**config.mk**
```make
export PLATFORM = asap7
export DESIGN_NAME = hififo_read_scheduler_flat
export DESIGN_NICKNAME = d
export VERILOG_FILES = /design/src/rtl/hififo_read_scheduler_if.sv /design/src/rtl/hififo_read_scheduler.sv /design/src/flat_wrapper.sv
export SDC_FILE = /design/constraint.sdc
export NUM_CORES = 1
export LEC_CHECK = 0
export ABC_CLOCK_PERIOD_IN_PS = 936
export BUFFER_PORTS_ARGS = -buffer_cell BUFx2_ASAP7_75t_R
export CORE_MARGIN = 0.5
export CORE_UTILIZATION = 25
export CORNER = TC
export CTS_CLUSTER_SIZE = 24
export DETAILED_ROUTE_END_ITERATION = 8
export PLACE_DENSITY_LB_ADDON = 0.15
export RECOVER_POWER = 50
export SKIP_LAST_GASP = 1
export SLEW_MARGIN = 20
export SYNTH_ARGS = -nofsm -noshare
export SYNTH_HDL_FRONTEND = slang
export SYNTH_SLANG_ARGS = --single-unit
export TNS_END_PERCENT = 5
```
**constraint.sdc**
```tcl
# times in ps, capacitances in fF
create_clock -name clock -period 936 [get_ports clock]
set_clock_uncertainty 20 [all_clocks]
set_input_delay 93.6 -clock clock [delete_from_list [all_inputs] [get_ports clock]]
set_output_delay 93.6 -clock clock [all_outputs]
set_load 2 [all_outputs]
```
**src/rtl/hififo_read_scheduler_if.sv**
```systemverilog
// Read-request bus from the scheduler to the TLP transmit unit.
// rq_valid/rq_ready handshake; addr, len, tag and channel travel with it.
interface hififo_read_scheduler_if;
  logic        rq_valid;
  logic        rq_ready;
  logic [60:0] rq_addr;
  logic [6:0]  rq_len;
  logic [4:0]  rq_tag;
  logic [2:0]  rq_ch;

  modport master (
    output rq_valid, rq_addr, rq_len, rq_tag, rq_ch,
    input  rq_ready
  );

  modport slave (
    input  rq_valid, rq_addr, rq_len, rq_tag, rq_ch,
    output rq_ready
  );
endinterface

```
**src/rtl/hififo_read_scheduler.sv**
```systemverilog
// Round-robin PCIe read scheduler: splits per-channel descriptors into
// MRRS/4KB-bounded requests with pooled tags.
// Ports: clock, reset (sync, active-low); r_* descriptor load, r_ready;
// rq (master) request bus; tag_release/tag_rel_id; irq_valid/irq_ch.
module hififo_read_scheduler #(
  parameter logic [7:0]  ENABLES = 8'b00010001,
  parameter int unsigned MRRS_W  = 64,
  parameter int unsigned NTAGS   = 32
) (
  input  logic        clock,
  input  logic        reset,
  input  logic [7:0]  r_valid,
  input  logic [60:0] r_addr,
  input  logic [18:0] r_count,
  input  logic        r_interrupt,
  output logic [7:0]  r_ready,
  hififo_read_scheduler_if.master rq,
  input  logic        tag_release,
  input  logic [4:0]  tag_rel_id,
  output logic        irq_valid,
  output logic [2:0]  irq_ch
);

  localparam logic [0:0] ARB   = 1'b0;
  localparam logic [0:0] ISSUE = 1'b1;

  // Tags at or above NTAGS start busy and can never be released.
  localparam logic [31:0] TAG_INIT =
    32'((64'd1 << NTAGS) - 64'd1);

  logic [0:0]  state_q;
  logic [2:0]  rr_q;
  logic [7:0]  busy_q;
  logic [7:0]  int_q;
  logic [60:0] addr_q [8];
  logic [18:0] cnt_q [8];
  logic [31:0] free_q;

  logic [60:0] rq_addr_q;
  logic [6:0]  rq_len_q;
  logic [4:0]  rq_tag_q;
  logic [2:0]  rq_ch_q;
  logic        irq_valid_q;
  logic [2:0]  irq_ch_q;

  logic [7:0]  elig;
  logic [7:0]  zero;
  logic        gnt_ok;
  logic [2:0]  gnt_ch;
  logic [2:0]  idx;
  logic        zero_ok;
  logic [2:0]  zero_ch;
  logic [4:0]  tag_sel;
  logic [9:0]  room;
  logic [6:0]  len_d;
  logic        acc_done;

  always_comb begin
    elig = '0;
    zero = '0;
    for (int i = 0; i < 8; i++) begin
      elig[i] = ENABLES[i] & busy_q[i] & (cnt_q[i] != '0);
      zero[i] = busy_q[i] & (cnt_q[i] == '0);
    end

    // Scan downward so the nearest channel at/after rr_q wins.
    gnt_ok = |elig;
    gnt_ch = '0;
    idx    = '0;
    for (int k = 7; k >= 0; k--) begin
      idx = rr_q + 3'(k);
      if (elig[idx]) gnt_ch = idx;
    end

    zero_ok = |zero;
    zero_ch = '0;
    for (int i = 7; i >= 0; i--) begin
      if (zero[i]) zero_ch = 3'(i);
    end

    tag_sel = '0;
    for (int t = 31; t >= 0; t--) begin
      if (free_q[t]) tag_sel = 5'(t);
    end

    // Words left before the next 4 KB (512-word) boundary.
    room  = 10'd512 - {1'b0, addr_q[gnt_ch][8:0]};
    len_d = (cnt_q[gnt_ch] < 19'(MRRS_W)) ?
            cnt_q[gnt_ch][6:0] : 7'(MRRS_W);
    if ({3'b0, len_d} > room) len_d = room[6:0];

    acc_done = (state_q == ISSUE) & rq.rq_ready &
               (cnt_q[rq_ch_q] == {12'd0, rq_len_q});
  end

  always_ff @(posedge clock) begin
    if (!reset) begin
      state_q     <= ARB;
      rr_q        <= '0;
      busy_q      <= '0;
      int_q       <= '0;
      free_q      <= TAG_INIT;
      rq_addr_q   <= '0;
      rq_len_q    <= '0;
      rq_tag_q    <= '0;
      rq_ch_q     <= '0;
      irq_valid_q <= 1'b0;
      irq_ch_q    <= '0;
      for (int i = 0; i < 8; i++) begin
        addr_q[i] <= '0;
        cnt_q[i]  <= '0;
      end
    end else begin
      irq_valid_q <= 1'b0;

      for (int i = 0; i < 8; i++) begin
        if (r_valid[i] && ENABLES[i] && !busy_q[i]) begin
          busy_q[i] <= 1'b1;
          addr_q[i] <= r_addr;
          cnt_q[i]  <= r_count;
          int_q[i]  <= r_interrupt;
        end
      end

      if (tag_release && (32'(tag_rel_id) < NTAGS))
        free_q[tag_rel_id] <= 1'b1;

      if (state_q == ISSUE) begin
        if (rq.rq_ready) begin
          addr_q[rq_ch_q] <= addr_q[rq_ch_q] + 61'(rq_len_q);
          cnt_q[rq_ch_q]  <= cnt_q[rq_ch_q] - 19'(rq_len_q);
          rr_q            <= rq_ch_q + 3'd1;
          state_q         <= ARB;
          if (acc_done) begin
            busy_q[rq_ch_q] <= 1'b0;
            irq_valid_q     <= int_q[rq_ch_q];
            irq_ch_q        <= rq_ch_q;
          end
        end
      end else if (gnt_ok && (free_q != '0)) begin
        // Grant after release so a tag granted now stays busy.
        rq_addr_q       <= addr_q[gnt_ch];
        rq_len_q        <= len_d;
        rq_tag_q        <= tag_sel;
        rq_ch_q         <= gnt_ch;
        free_q[tag_sel] <= 1'b0;
        state_q         <= ISSUE;
      end

      // Empty descriptors retire here; an accept finishing a
      // descriptor owns the irq port this cycle, so defer.
      if (zero_ok && !acc_done) begin
        busy_q[zero_ch] <= 1'b0;
        irq_valid_q     <= int_q[zero_ch];
        irq_ch_q        <= zero_ch;
      end
    end
  end

  assign r_ready     = ENABLES & ~busy_q;
  assign rq.rq_valid = (state_q == ISSUE);
  assign rq.rq_addr  = rq_addr_q;
  assign rq.rq_len   = rq_len_q;
  assign rq.rq_tag   = rq_tag_q;
  assign rq.rq_ch    = rq_ch_q;
  assign irq_valid   = irq_valid_q;
  assign irq_ch      = irq_ch_q;

endmodule

```
**src/flat_wrapper.sv**
```systemverilog
// flat-port wrapper written by rule: the top's interface ports become plain ports
module hififo_read_scheduler_flat 
#(
  parameter logic [7:0]  ENABLES = 8'b00010001,
  parameter int unsigned MRRS_W  = 64,
  parameter int unsigned NTAGS   = 32
)
  (clock, reset, r_valid, r_addr, r_count, r_interrupt, r_ready, tag_release, tag_rel_id, irq_valid, irq_ch, rq_rq_valid, rq_rq_addr, rq_rq_len, rq_rq_tag, rq_rq_ch, rq_rq_ready);
  hififo_read_scheduler_if rq_i ();
  input  logic clock;
  input  logic reset;
  input  logic [7:0] r_valid;
  input  logic [60:0] r_addr;
  input  logic [18:0] r_count;
  input  logic r_interrupt;
  output logic [7:0] r_ready;
  input  logic tag_release;
  input  logic [4:0] tag_rel_id;
  output logic irq_valid;
  output logic [2:0] irq_ch;
  output wire logic [$bits(rq_i.rq_valid)-1:0] rq_rq_valid;
  output wire logic [$bits(rq_i.rq_addr)-1:0] rq_rq_addr;
  output wire logic [$bits(rq_i.rq_len)-1:0] rq_rq_len;
  output wire logic [$bits(rq_i.rq_tag)-1:0] rq_rq_tag;
  output wire logic [$bits(rq_i.rq_ch)-1:0] rq_rq_ch;
  input wire logic [$bits(rq_i.rq_ready)-1:0] rq_rq_ready;
  assign rq_rq_valid = rq_i.rq_valid;
  assign rq_rq_addr = rq_i.rq_addr;
  assign rq_rq_len = rq_i.rq_len;
  assign rq_rq_tag = rq_i.rq_tag;
  assign rq_rq_ch = rq_i.rq_ch;
  assign rq_i.rq_ready = rq_rq_ready;
  hififo_read_scheduler #(.ENABLES(ENABLES), .MRRS_W(MRRS_W), .NTAGS(NTAGS)) u_core (.clock(clock), .reset(reset), .r_valid(r_valid), .r_addr(r_addr), .r_count(r_count), .r_interrupt(r_interrupt), .r_ready(r_ready), .rq(rq_i), .tag_release(tag_release), .tag_rel_id(tag_rel_id), .irq_valid(irq_valid), .irq_ch(irq_ch));
endmodule
```
* Word level (Yosys, flattened, before mapping)
Memories as Yosys holds them, arrays and structs flattened. A register that Yosys moved wholly into a read port is not among the register bits. Index checks and enable logic that the tools add are counted.
Word-level totals: register bits after elaboration 126, latch bits 0, bits in writable memories 640, memory bits (read-only) 0, bits of input ports 98, output and inout port bits 89, logic and storage cells 236, memories 2
Cells by class: add/sub/neg operators 11, multiply operators 0, divide/modulo/power cells 0, magnitude comparators 18, equality and inequality tests 3, shift-type cells 0, mux-type cells 127, bitwise operators 31, reductions and logical operators 32
Memory list:
- u_core.addr_q | depth 8, bits a word 61, rd ports 2, clocked after memory_dff 1, write ports 8, line hififo_read_scheduler.sv:35 | logic [60:0] addr_q [8];
- u_core.cnt_q | depth 8, bits a word 19, rd ports 10, clocked after memory_dff 1, write ports 8, line hififo_read_scheduler.sv:36 | logic [18:0] cnt_q [8];
Operator list (count):
- 2-to-1 mux 61 bit | 3
- 2-to-1 mux 5 bit | 32
- logical NOT 19 bit | 8
- 2-to-1 mux 32 bit | 4
- 2-to-1 mux 3 bit | 26
- adder 61 x 7 -> 61 bit | 1
- OR reduction 61 bit | 1
- 2-to-1 mux 19 bit | 3
- less-than comparator 3 x 4 -> 1 bit (second input constant) | 10
- 2-to-1 mux 8 bit | 5
- 2-to-1 mux 1 bit | 38
- nonzero test 19 bit | 2
- bitwise AND 32 bit | 1
- inverter 32 bit | 1
- bitwise OR 32 bit | 1
- nonzero test 32 bit | 1
- binary-select mux 1 bit (select 3 bit) | 10
- == test 19 x 7 -> 1 bit | 1
- less-than comparator 19 x 7 -> 1 bit (second input constant) | 1
- OR reduction 19 bit | 1
- subtractor 19 x 7 -> 19 bit | 1
- bitwise AND 1 bit | 16
- bitwise AND 8 bit | 2
- inverter 8 bit | 2
- other kinds (22) | 51

* Logic depth before layout (Yosys ltp)
Gate-level depths: netlist (run 1).
word-level depth 40, depth in mapped cells 27, mapped depth without buffers 20

* Worst setup path before layout (run 1)
OpenSTA, ideal clock, no wires.
path type reg2reg, start register (tool-made name), end memory u_core.addr_q[0][56], setup time 18.0 ps, arrival time 938.2 ps, required time 898.0 ps, setup slack -40.2 ps, stages on the path, launching flop included 28, path through DFFHQNx1 BUFx3 BUFx2 BUFx2 BUFx2 BUFx2 BUFx2 BUFx2 AND2x2 AO21x1 FAx1 MAJx2 NAND2x1 OA21x2 MAJx2 MAJx2 FAx1 INVx1 OR4x1 OR5x1 OR4x1 OR3x1 OR2x2 BUFx3 OR5x1 XOR2x2 AO21x1 OA21x2
RTL lines (line):
- end, declared | hififo_read_scheduler.sv:35

==> reports/summary.txt, run 1 <==
Count of final hold-check violations: 0
Routed vias/inst: 8.11
Wire length on M2: 3.58 mm
Worst Tran Pin Value: 562 ps
Vias in the first global route: 19600
Post-layout min period: 895 ps
Core area: 1120 um^2
Synth unique cells: 42
Leading register cell type out of synthesis: DFFHQNx1
Peak supply drop: 1550 uV
Slew HR: -0.755
Asr flop ratio synth: 0
Layout area overhead: 8.96%
Worst endpoint required time: 1001 ps
Starting density of the core: 0.251
M4 WL: 603 um
Post-synthesis adder-cell area fraction: 0.00709
Post-CTS setup buffer count: 0
Total track usage: 0.0816
Hold-fix buffers, CTS: 41
Post-synthesis xor/xnor area fraction: 0.0519
Simple-Gate Fraction of Synth Area: 0.177
CTS tree: built
Final WL: 8.36 mm
# IOs: 187
DR vias: 21600
YS warnings: 1
Post-Syn Instances: 2224
Sequential share of the synthesized area: 0.353
Failing checks: capacitance limit, slew limit
Initial DRC Count: 490
Post-route design area: 307 um^2
Share of layout cells above drive strength 1: 0.376
Setup CP Type: flop to flop
# clock sinks: 341
Worst hold path type: input port to flop
Setup_tns: 0 ps
Largest family of logic cells by synthesized area: compound AO/OA/AOI/OAI gates
Status: finished with violations
HPWL Detailed: 5.30 mm
Die W: 34.6 um
Unrepaired setup endpoints after global routing: no
Placed cell areas: 294 um^2
Worst hold margin: 6.71 ps
Compound-Gate Fraction of Synth Area: 0.326
Post-Syn Area: 282 um^2
Critical Path Sink Type: flop
Worst-path clk slew: 19 ps
Gpl congestion: 0.537
Worst-Skew Late Latency: 101 ps
PwrDens: 4150 nW/um^2
# diodes: 0
Worst setup SP type: flop
Largest net degree at the start of global routing: 85
Die Y: 34.6 um
R2r setup slk: 41 ps
LEAKAGE: 256 nW
Drt drc: 0
CTS HTree Levels: 1
Buffers on Ports: 172
Max-cap violations: 1
Final setup viols: 0
Final ANT Viol Nets: 0
WL/cell: 3.14 um
Global route overflow: 0
Post-CTS Resized: 0
CTS buffer count: 23
Avg Cell Area, Syn: 0.127 um^2
Highest clock rate: 1.12 GHz
CP max FO: 11
Fin nets: 2434
Fin crit share: 0.957
Clk buf depth: 3
Root Driver: BUFx8
Row count: 124
Final slew viol count: 389
Number of synthesized register bits: 341
M3 WL: 3.93 mm
Worst EP arrival: 960 ps
Die footprint: 1190 um^2
DRT Pass-1 Iters: 4
Global-route wire length before repair: 12.0 mm
[critical path, stage by stage (launching register included)]
cell	delay, ps
DFFHQNx3	79
AND2x2	28
AO21x1	25
OR2x2	27
FAx1	39
MAJx2	35
NAND2x1	8
OA21x2	20
MAJx2	29
MAJx2	32
FAx1	47
INVx1	41
OR4x1	62
OR5x1	90
OR4x1	59
BUFx3	34
OR3x1	45
OR3x1	39
XNOR2x1	22
AND2x2	20
AO21x1	26
AO222x2	43
[where the power goes]
group	total [mW]	switching [mW]	internal [mW]
Sequential	0.518	0.0354	0.483
Combinational	0.378	0.188	0.189
Clock	0.377	0.176	0.201
Total	1.27	0.400	0.873
[placed cells by master, fill, tap and decap left out, types with 32 or more instances in the layout]
| cell type | Yosys | routed |
|---|---|---|
| NOR2x1 | 116 | 116 |
| AND2x2 | 101 | 101 |
| XNOR2x2 | 57 | 57 |
| AO222x2 | 35 | 35 |
| NAND2x1 | 79 | 80 |
| OA211x2 | 104 | 104 |
| OR3x1 | 74 | 74 |
| DFFHQNx1 | 341 | 340 |
| AOI211x1 | 70 | 70 |
| BUFx2 | 152 | 223 |
| AND4x1 | 33 | 33 |
| INVx1 | 274 | 274 |
| OA21x2 | 213 | 213 |
| XOR2x2 | 32 | 32 |
| AND3x1 | 65 | 65 |
| OR2x2 | 39 | 39 |
| AO21x1 | 229 | 228 |
| AO221x1 | 63 | 63 |
[cell families (layout without fill, tap and decap cells)]
group           count (synthesis)  after routing
buf+inv                       436            553
flops                         341            341
fa+ha+maj                      13             13
xor+xnor                       91             91
compound gates                792            792
simple gates                  550            550
other cells                     1              8
[cells in the mapped netlist, types with 20 or more instances]
cell type  number  area [um^2]
BUFx2         152         11.1
OR3x1          74         6.47
XNOR2x2        57         9.14
INVx1         274         12.0
AO221x1        63         9.19
AO21x1        229         20.0
NOR2x1        116         10.1
OAI21x1        25         2.92
AND3x1         65         5.69
XOR2x2         32         5.13
OR2x2          39         3.41
OR4x1          20         2.04
AO222x2        35         6.12
OA211x2       104         12.1
AOI211x1       70         12.2
OA21x2        213         21.7
AND4x1         33         3.37
NAND2x1        79         6.91
DFFHQNx1      341         99.4
AND2x2        101         8.84
[per-layer routing]
metal | global-route usage | share of wire
M2 | 0.200 | 0.43
M3 | 0.163 | 0.47
M4 | 0.0172 | 0.072
M5 | 0.0154 | 0.028
M6 | 0 | 0
M7 | 0 | 0
[final cells by class]
cell class / instances / area [um^2]
Clock inverter: 12 / 1.18
Inverter: 275 / 12.1
Tie cell: 8 / 0.350
Clock buffer: 29 / 8.54
Tap cell: 311 / 9.07
Timing Repair Buffer: 237 / 18.2
Fill cell: 5071 / 814
Multi-Input combinational cell: 1446 / 158
Sequential cell: 341 / 99.5
[path summary, 6_finish.rpt]
check	cells past startpoint	to	startpoint
hold / removal	2	u_core.cnt_q[4][10]	r_count[10]
setup / recovery	21	u_core.addr_q[4][49]	flop
hold reg to reg	1	u_core.cnt_q[2][13]	u_core.cnt_q[2][13]
setup reg to reg	21	u_core.addr_q[4][49]	flop
[sequential cells by signal, summed over array words and instances, names as in the netlist, named ones only]
signal	cells
u_core.addr_q	122
u_core.cnt_q	95
u_core.rq.rq_addr	61
u_core.free_q	32
u_core.busy_q	8
u_core.rq.rq_len	7
u_core.rq.rq_tag	5
u_core.irq_ch	3
u_core.int_q	2
u_core.rr_q	2
u_core.irq_valid	1
u_core.rq.rq_ch	1
u_core.rq.rq_valid	1
[metrics by stage]
| stage | utilization | setup slack, ps | instances | power, mW |
|---|---|---|---|---|
| 6_report | 0.274 | 40.7 | 2659 | 1.27 |
| 4_1_cts | 0.273 | 45.8 | 2655 | 1.28 |
| 2_1_floorplan | - | 1.95 | 2231 | 0.839 |
| 3_5_place_dp | 0.262 | 56.4 | 2573 | 0.904 |
| 3_3_place_gp | 0.262 | 59.3 | 2573 | 0.903 |
| 5_1_grt | 0.274 | 18.1 | 2659 | 1.31 |
Note: power is estimated with default switching activity, not from simulation.
==> run 2, diff against run 1 <==
CELL_PAD_IN_SITES_DETAIL_PLACEMENT = 0   (was unset)
CELL_PAD_IN_SITES_GLOBAL_PLACEMENT = 1   (was unset)
==> reports/summary.txt, run 2 (synthesis results as in run 1) <==
Seq. cell area: 99.5 um^2 (unchanged)
Layout area overhead: 8.92% (about the same)
Commonest non-fill, non-tap cell in the layout: DFFHQNx1
Count of final hold-check violations: 0 (unchanged)
Switching Fraction: 0.312 (-0.00173)
Gpl congestion: 0.546 (+1.7%)
Row count: 124 (unchanged)
Sw power: 397 uW (-0.73%)
Routed vias/inst: 8.07 (-0.50%)
Most flops, register: u_core.addr_q
Total track usage: 0.0834 (+0.00183)
Post-CTS Resized: 0 (unchanged)
Worst Tran Pin Value: 535 ps (-26.6 ps)
Worst EP arrival: 920 ps (-40 ps)
Sequential share of power: 0.408 (about the same)
Clk buf depth: 3 (unchanged)
Root Driver: BUFx8
Filler Cell Count: 5079 (+0.16%)
Clock Power Share: 0.294 (-0.002)
Global-route wire length before repair: 12.2 mm (+1.6%)
Placed Cells: 2575 (+0.078%)
Worst-path clk slew: 17 ps (about the same)
Drt drc: 0 (unchanged)
Final ANT Viol Nets: 0 (unchanged)
Highest clock rate: 1.16 GHz (+4.0%)
Worst setup SP type: flop
HPWL Detailed: 5.36 mm (+1.3%)
Hold-fix buffers, CTS: 33 (-20%)
Comb power frac: 0.298 (about the same)
M3 WL: 4.08 mm (+3.8%)
Unrepaired setup endpoints after global routing: no
Failing checks: capacitance limit, slew limit
Max reg flops: 122 (unchanged)
CTS tree: built
Vias in the first global route: 19700 (+0.21%)
Final setup viols: 0 (unchanged)
PwrDens: 4140 nW/um^2 (-0.13%)
Peak supply drop: 1300 uV (-16%)
Die W: 34.6 um (unchanged)
Final WL: 8.53 mm (+2.1%)
DRT Pass-1 Iters: 4 (unchanged)
CP max FO: 11 (unchanged)
Largest net degree at the start of global routing: 92 (+8.2%)
Buffers on Ports: 172 (unchanged)
Final slew viol count: 280 (-28%)
Status: finished with violations
Die Y: 34.6 um (unchanged)
WL/cell: 3.21 um (+2.2%)
# diodes: 0 (unchanged)
Worst endpoint required time: 995 ps (-6 ps)
CTS buffer count: 23 (unchanged)
Most frequent cells in the layout: 340 x DFFHQNx1, 274 x INVx1, 228 x AO21x1
Setup CP Type: flop to flop
Setup_tns: 0 ps (unchanged)
Initial DRC Count: 557 (+14%)
Core area: 1120 um^2 (unchanged)
Worst-Skew Late Latency: 97 ps (-4 ps)
Multi-input logic area: 158 um^2 (about the same)
P_int: 874 uW (about the same)
Global route overflow: 0 (unchanged)
Fin nets: 2432 (-0.082%)
DR vias: 21400 (-0.61%)
Slew HR: -0.672 (+0.0832)
Fin crit share: 0.920 (-0.0367)
M4 WL: 535 um (-11%)
# IOs: 187 (unchanged)
Post-layout min period: 861 ps (-34.4 ps)
Critical Path Sink Type: flop
# clock sinks: 341 (unchanged)
LEAKAGE: 256 nW (-0.13%)
Share of layout cells above drive strength 1: 0.375 (about the same)
Die footprint: 1190 um^2 (unchanged)
Final Non-Filler Cells: 2656 (-0.11%)
Worst hold path type: input port to flop
Starting density of the core: 0.251 (unchanged)
Max-cap violations: 1 (unchanged)
Wire length on M2: 3.67 mm (+2.4%)
Post-CTS setup buffer count: 0 (unchanged)
CTS HTree Levels: 1 (unchanged)
## run 2: layout make-up
class	instances	share of cell area
inverter	275	0.0393
timing repair buffer	235	0.0587
tap	311	0.0296
clock buffer	31	0.0285
clock inverter	9	0.00323
tie	8	0.00114
sequential	341	0.324
multi-input combinational	1446	0.515
## run 2: worst paths after layout
| check | startpoint | end | slack, ps | cells after the start |
|---|---|---|---|---|
| max | flop | u_core.addr_q[0][56] | 75 | 21 |
| min | r_addr[23] | u_core.addr_q[4][23] | 7 | 2 |
| max reg2reg | flop | u_core.addr_q[0][56] | 75 | 21 |
| min reg2reg | u_core.cnt_q[2][9] | u_core.cnt_q[2][9] | 34 | 1 |
## run 2: power groups by stage
stage / Combinational, mW / Sequential (mW) / Clock (mW)
finish: 0.379 / 0.519 / 0.374
CTS: 0.378 / 0.519 / 0.381
floorplan: 0.315 / 0.525 / 0
global route: 0.399 / 0.521 / 0.395
detailed placement: 0.373 / 0.533 / 0
global placement: 0.373 / 0.533 / 0
## run 2: through the flow
step | utilization | hold WS (ps) | worst slack [ps] | total power, mW | area (um^2)
global route | 0.274 | 0.162 | 46.4 | 1.31 | 307
finish | 0.274 | 7.26 | 75.1 | 1.27 | 307
detailed placement | 0.262 | 33.4 | 74.2 | 0.906 | 294
CTS | 0.273 | 0.0201 | 70.3 | 1.28 | 306
floorplan | - | 31.7 | 1.95 | 0.839 | 282
global placement | 0.262 | 33.1 | 75.1 | 0.905 | 294
## run 2: critical path: stages, from the launching register on
cell and delay, ps:
DFFHQNx3 79, AND2x2 29, AO21x1 25, OR2x2 27, FAx1 38, MAJx2 35, NAND2x1 9, OA21x2 20
MAJx2 29, MAJx2 32, FAx1 46, INVx1 38, OR4x1 63, OR5x1 63, OR4x1 43, BUFx3 30
OR3x1 37, OR2x2 38, OR5x1 53, XOR2x2 38, AO21x1 19, OA21x2 22
## run 2: per-layer routing
| metal | track usage | part of all wire |
|---|---|---|
| M2 | 0.200 | 0.43 |
| M3 | 0.171 | 0.48 |
| M4 | 0.0146 | 0.063 |
| M5 | 0.0184 | 0.029 |
| M6 | 0 | 0 |
| M7 | 0 | 0 |
==> run 3, diff against run 2 <==
ABC_AREA = 1   (was unset)
==> reports/summary.txt, run 3 <==
Status: finished with violations
Failing checks: slew limit
Largest net degree at the start of global routing: 84 (-8.7%)
Unrepaired setup endpoints after global routing: no
Worst setup SP type: flop
Most flops, register: u_core.addr_q
Setup_tns: 0 ps (unchanged)
DR vias: 21200 (-1.3%)
Worst path most repeated cell: NAND2x1
Compound-Gate Fraction of Synth Area: 0.298 (-0.0278)
Final Non-Filler Cells: 2797 (+5.3%)
R2R depth: 22 (+4.8%)
Max-cap violations: 0 (-1)
CP Cell Sequence: INVx2 > BUFx3 > AO21x1 > INVx1 > MAJx2 > OA21x2 > AO221x1 > OAI21x1 > FAx1 > NAND2x1 > NOR2x2 > AND2x2 > AND3x2 > NAND2x1 > NOR2x1 > NAND2x1 > NOR2x1 > AND3x1 > AND3x1 > XOR2x2 > AO22x1 > AO21x1
Worst EP arrival: 804 ps (-116 ps)
CTS HTree Levels: 1 (unchanged)
R2r endpoint: u_core.addr_q[0][37]
Post-synthesis adder-cell area fraction: 0.00337 (-0.00373)
Fin crit share: 0.790 (-0.130)
CTS tree: built
R2r setup slk: 197 ps (+122 ps)
Setup WS post-layout: 197 ps (+122 ps)
Final setup viols: 0 (unchanged)
Critical Path Max Stage Delay: 94 ps (+15 ps)
HPWL Detailed: 5.61 mm (+4.6%)
Total track usage: 0.0815 (-0.00189)
PwrDens: 4130 nW/um^2 (-0.26%)
Root Driver: BUFx8
Global-route wire length before repair: 11.9 mm (-2.9%)
Post-route design area: 306 um^2 (-0.28%)
# IOs: 187 (unchanged)
Simple-Gate Fraction of Synth Area: 0.217 (+0.0405)
Commonest non-fill, non-tap cell in the layout: INVx1
WL/cell: 2.96 um (-7.7%)
Post-synthesis xor/xnor area fraction: 0.0331 (-0.0189)
Synth top area share: 0.353 (about the same)
# diodes: 0 (unchanged)
Placed cell areas: 295 um^2 (+0.54%)
Final slew viol count: 160 (-43%)
DRT Pass-1 Iters: 3 (-1)
CTS buffer count: 22 (-4.3%)
Synth area leaders: DFFHQNx1 35%, AO21x1 9.0%, INVx1 5.8%
Buffers on Ports: 172 (unchanged)
YS warnings: 1 (unchanged)
M4 WL: 544 um (+1.7%)
Peak supply drop: 1280 uV (-1.7%)
Initial DRC Count: 332 (-40%)
Tot Pwr: 1.26 mW (-0.54%)
Final WL: 8.29 mm (-2.8%)
Row count: 124 (unchanged)
Post-CTS setup buffer count: 0 (unchanged)
Worst Setup EP: u_core.addr_q[0][37]
Setup CP Type: flop to flop
Slew HR: -0.381 (+0.292)
Leading register cell type out of synthesis: DFFHQNx1
Share of layout cells above drive strength 1: 0.265 (-0.111)
Synth unique cells: 44 (+4.8%)
Post-Syn Instances: 2355 (+5.9%)
Core area: 1120 um^2 (unchanged)
Sequential share of the synthesized area: 0.353 (about the same)
Worst endpoint required time: 1000 ps (+5 ps)
Worst-path clk slew: 18 ps (about the same)
Asr flop ratio synth: 0 (unchanged)
Max reg flops: 122 (unchanged)
Post-Syn Area: 281 um^2 (about the same)
# clock sinks: 341 (unchanged)
Largest family of logic cells by synthesized area: compound AO/OA/AOI/OAI gates
Most frequent cell after synthesis: INVx1
Die W: 34.6 um (about the same)
Worst hold path type: input port to flop
Highest clock rate: 1.35 GHz (+16%)
Vias in the first global route: 19300 (-2.1%)
Gpl congestion: 0.552 (+1.1%)
Worst-Skew Late Latency: 98 ps (about the same)
Final core utilization: 0.273 (-0.000754)
Avg Cell Area, Syn: 0.120 um^2 (-5.6%)
Clk buf depth: 3 (unchanged)
Final ANT Viol Nets: 0 (unchanged)
Routed vias/inst: 7.56 (-6.3%)
Critical Path Sink Type: flop
Post-layout min period: 739 ps (-122 ps)
Die footprint: 1190 um^2 (about the same)
Placed Cells: 2736 (+6.3%)
Placement Setup Slack: 205 ps (+131 ps)
Layout area overhead: 8.68%
Cell taking the most area after synthesis: DFFHQNx1
Worst hold margin: 7.85 ps (+0.594 ps)
Slowest cell on crit path: DFFHQNx1
Fin nets: 2573 (+5.8%)
Drt drc: 0 (unchanged)
Most frequent cells in the layout: 375 x INVx1, 341 x DFFHQNx1, 290 x AO21x1
CP max FO: 35 (+24)
Die Y: 34.6 um (about the same)
Number of synthesized register bits: 341 (unchanged)
M3 WL: 3.79 mm (-7.1%)
Post-CTS Resized: 0 (unchanged)
Count of final hold-check violations: 0 (unchanged)
LEAKAGE: 267 nW (+4.6%)
Wire length on M2: 3.72 mm (+1.3%)
Synth top cells by count: 376 x INVx1, 341 x DFFHQNx1, 290 x AO21x1
Global route overflow: 0 (unchanged)
Starting density of the core: 0.251 (about the same)
Worst Tran Pin Value: 442 ps (-93.3 ps)
==> run 3: cell types whose count changed in the layout (fill, tap and decap cells not counted), moves of 52 or more <==
| cell | previous run | this run |
|---|---|---|
| AO21x1 | 228 | 290 |
| AO22x1 | 5 | 57 |
| AOI211x1 | 70 | 5 |
| INVx1 | 274 | 375 |
| NAND2x1 | 79 | 159 |
| NOR2x1 | 116 | 175 |
| OA21x2 | 213 | 101 |
| OAI21x1 | 25 | 122 |
| OR3x1 | 74 | 17 |
==> run 3: layout make-up <==
| class | count | area (um^2) |
|---|---|---|
| fillers | 5154 | 815 |
| multi-input cells | 1507 | 155 |
| flip-flops and latches | 341 | 99.4 |
| inverters | 378 | 16.6 |
| repair buffers | 213 | 16.0 |
| well taps | 311 | 9.07 |
| clock buffers | 33 | 8.51 |
| clock inverters | 6 | 0.787 |
| tie cells | 8 | 0.350 |
==> run 3: layer usage <==
layer	track usage	part of all wire	vias to the layer above
M1	-	-	8098
M2	0.204	0.45	11900
M3	0.158	0.46	965
M4	0.0172	0.066	169
M5	0.0173	0.029	2
M6	0	0	0
M7	0	0	-
==> run 3: worst min path at each step <==
stage | end | depth (start not counted) | startpoint | slack (ps)
CTS | u_core.cnt_q[4][4] | 2 | r_count[4] | 0.04
floorplan | u_core.cnt_q[6][14] | 1 | u_core.cnt_q[6][14] | 32
detailed placement | u_core.cnt_q[6][14] | 1 | u_core.cnt_q[6][14] | 33
global placement | u_core.cnt_q[6][17] | 1 | u_core.cnt_q[6][17] | 33
global route | u_core.cnt_q[4][0] | 2 | r_count[0] | 0.8
finish | u_core.addr_q[4][9] | 2 | r_addr[9] | 8
==> run 3: power breakdown <==
| group | internal, mW | total, mW | leakage [nW] | switching [mW] |
|---|---|---|---|---|
| Combinational | 0.172 | 0.392 | 178 | 0.219 |
| Clock | 0.193 | 0.362 | 13.8 | 0.170 |
| Sequential | 0.486 | 0.510 | 75.8 | 0.0238 |
| Total | 0.851 | 1.26 | 267 | 0.413 |
==> run 3: cell families after synthesis <==
kind of cell               after synthesis
AOI/OAI and AO/OA                      780
and+or+nand+nor                        664
buffers and inverters                  506
DFF                                    341
xor gates and xnor gates                58
adders and majority gates                5
other                                    1
==> run 3: timing repair <==
item,CTS,global route
hold buffers,16,4
endpoints found under the setup margin,0,0
hold endpoints to repair,19,5
==> run 3: critical path, delay by kind of cell (launching register included) <==
family	cells	cell delay, ps
adders and majority gates	2	64
buffers and inverters	3	88
xor gates and xnor gates	1	29
and+or+nand+nor	10	270
AOI/OAI and AO/OA	6	154
DFF	1	94
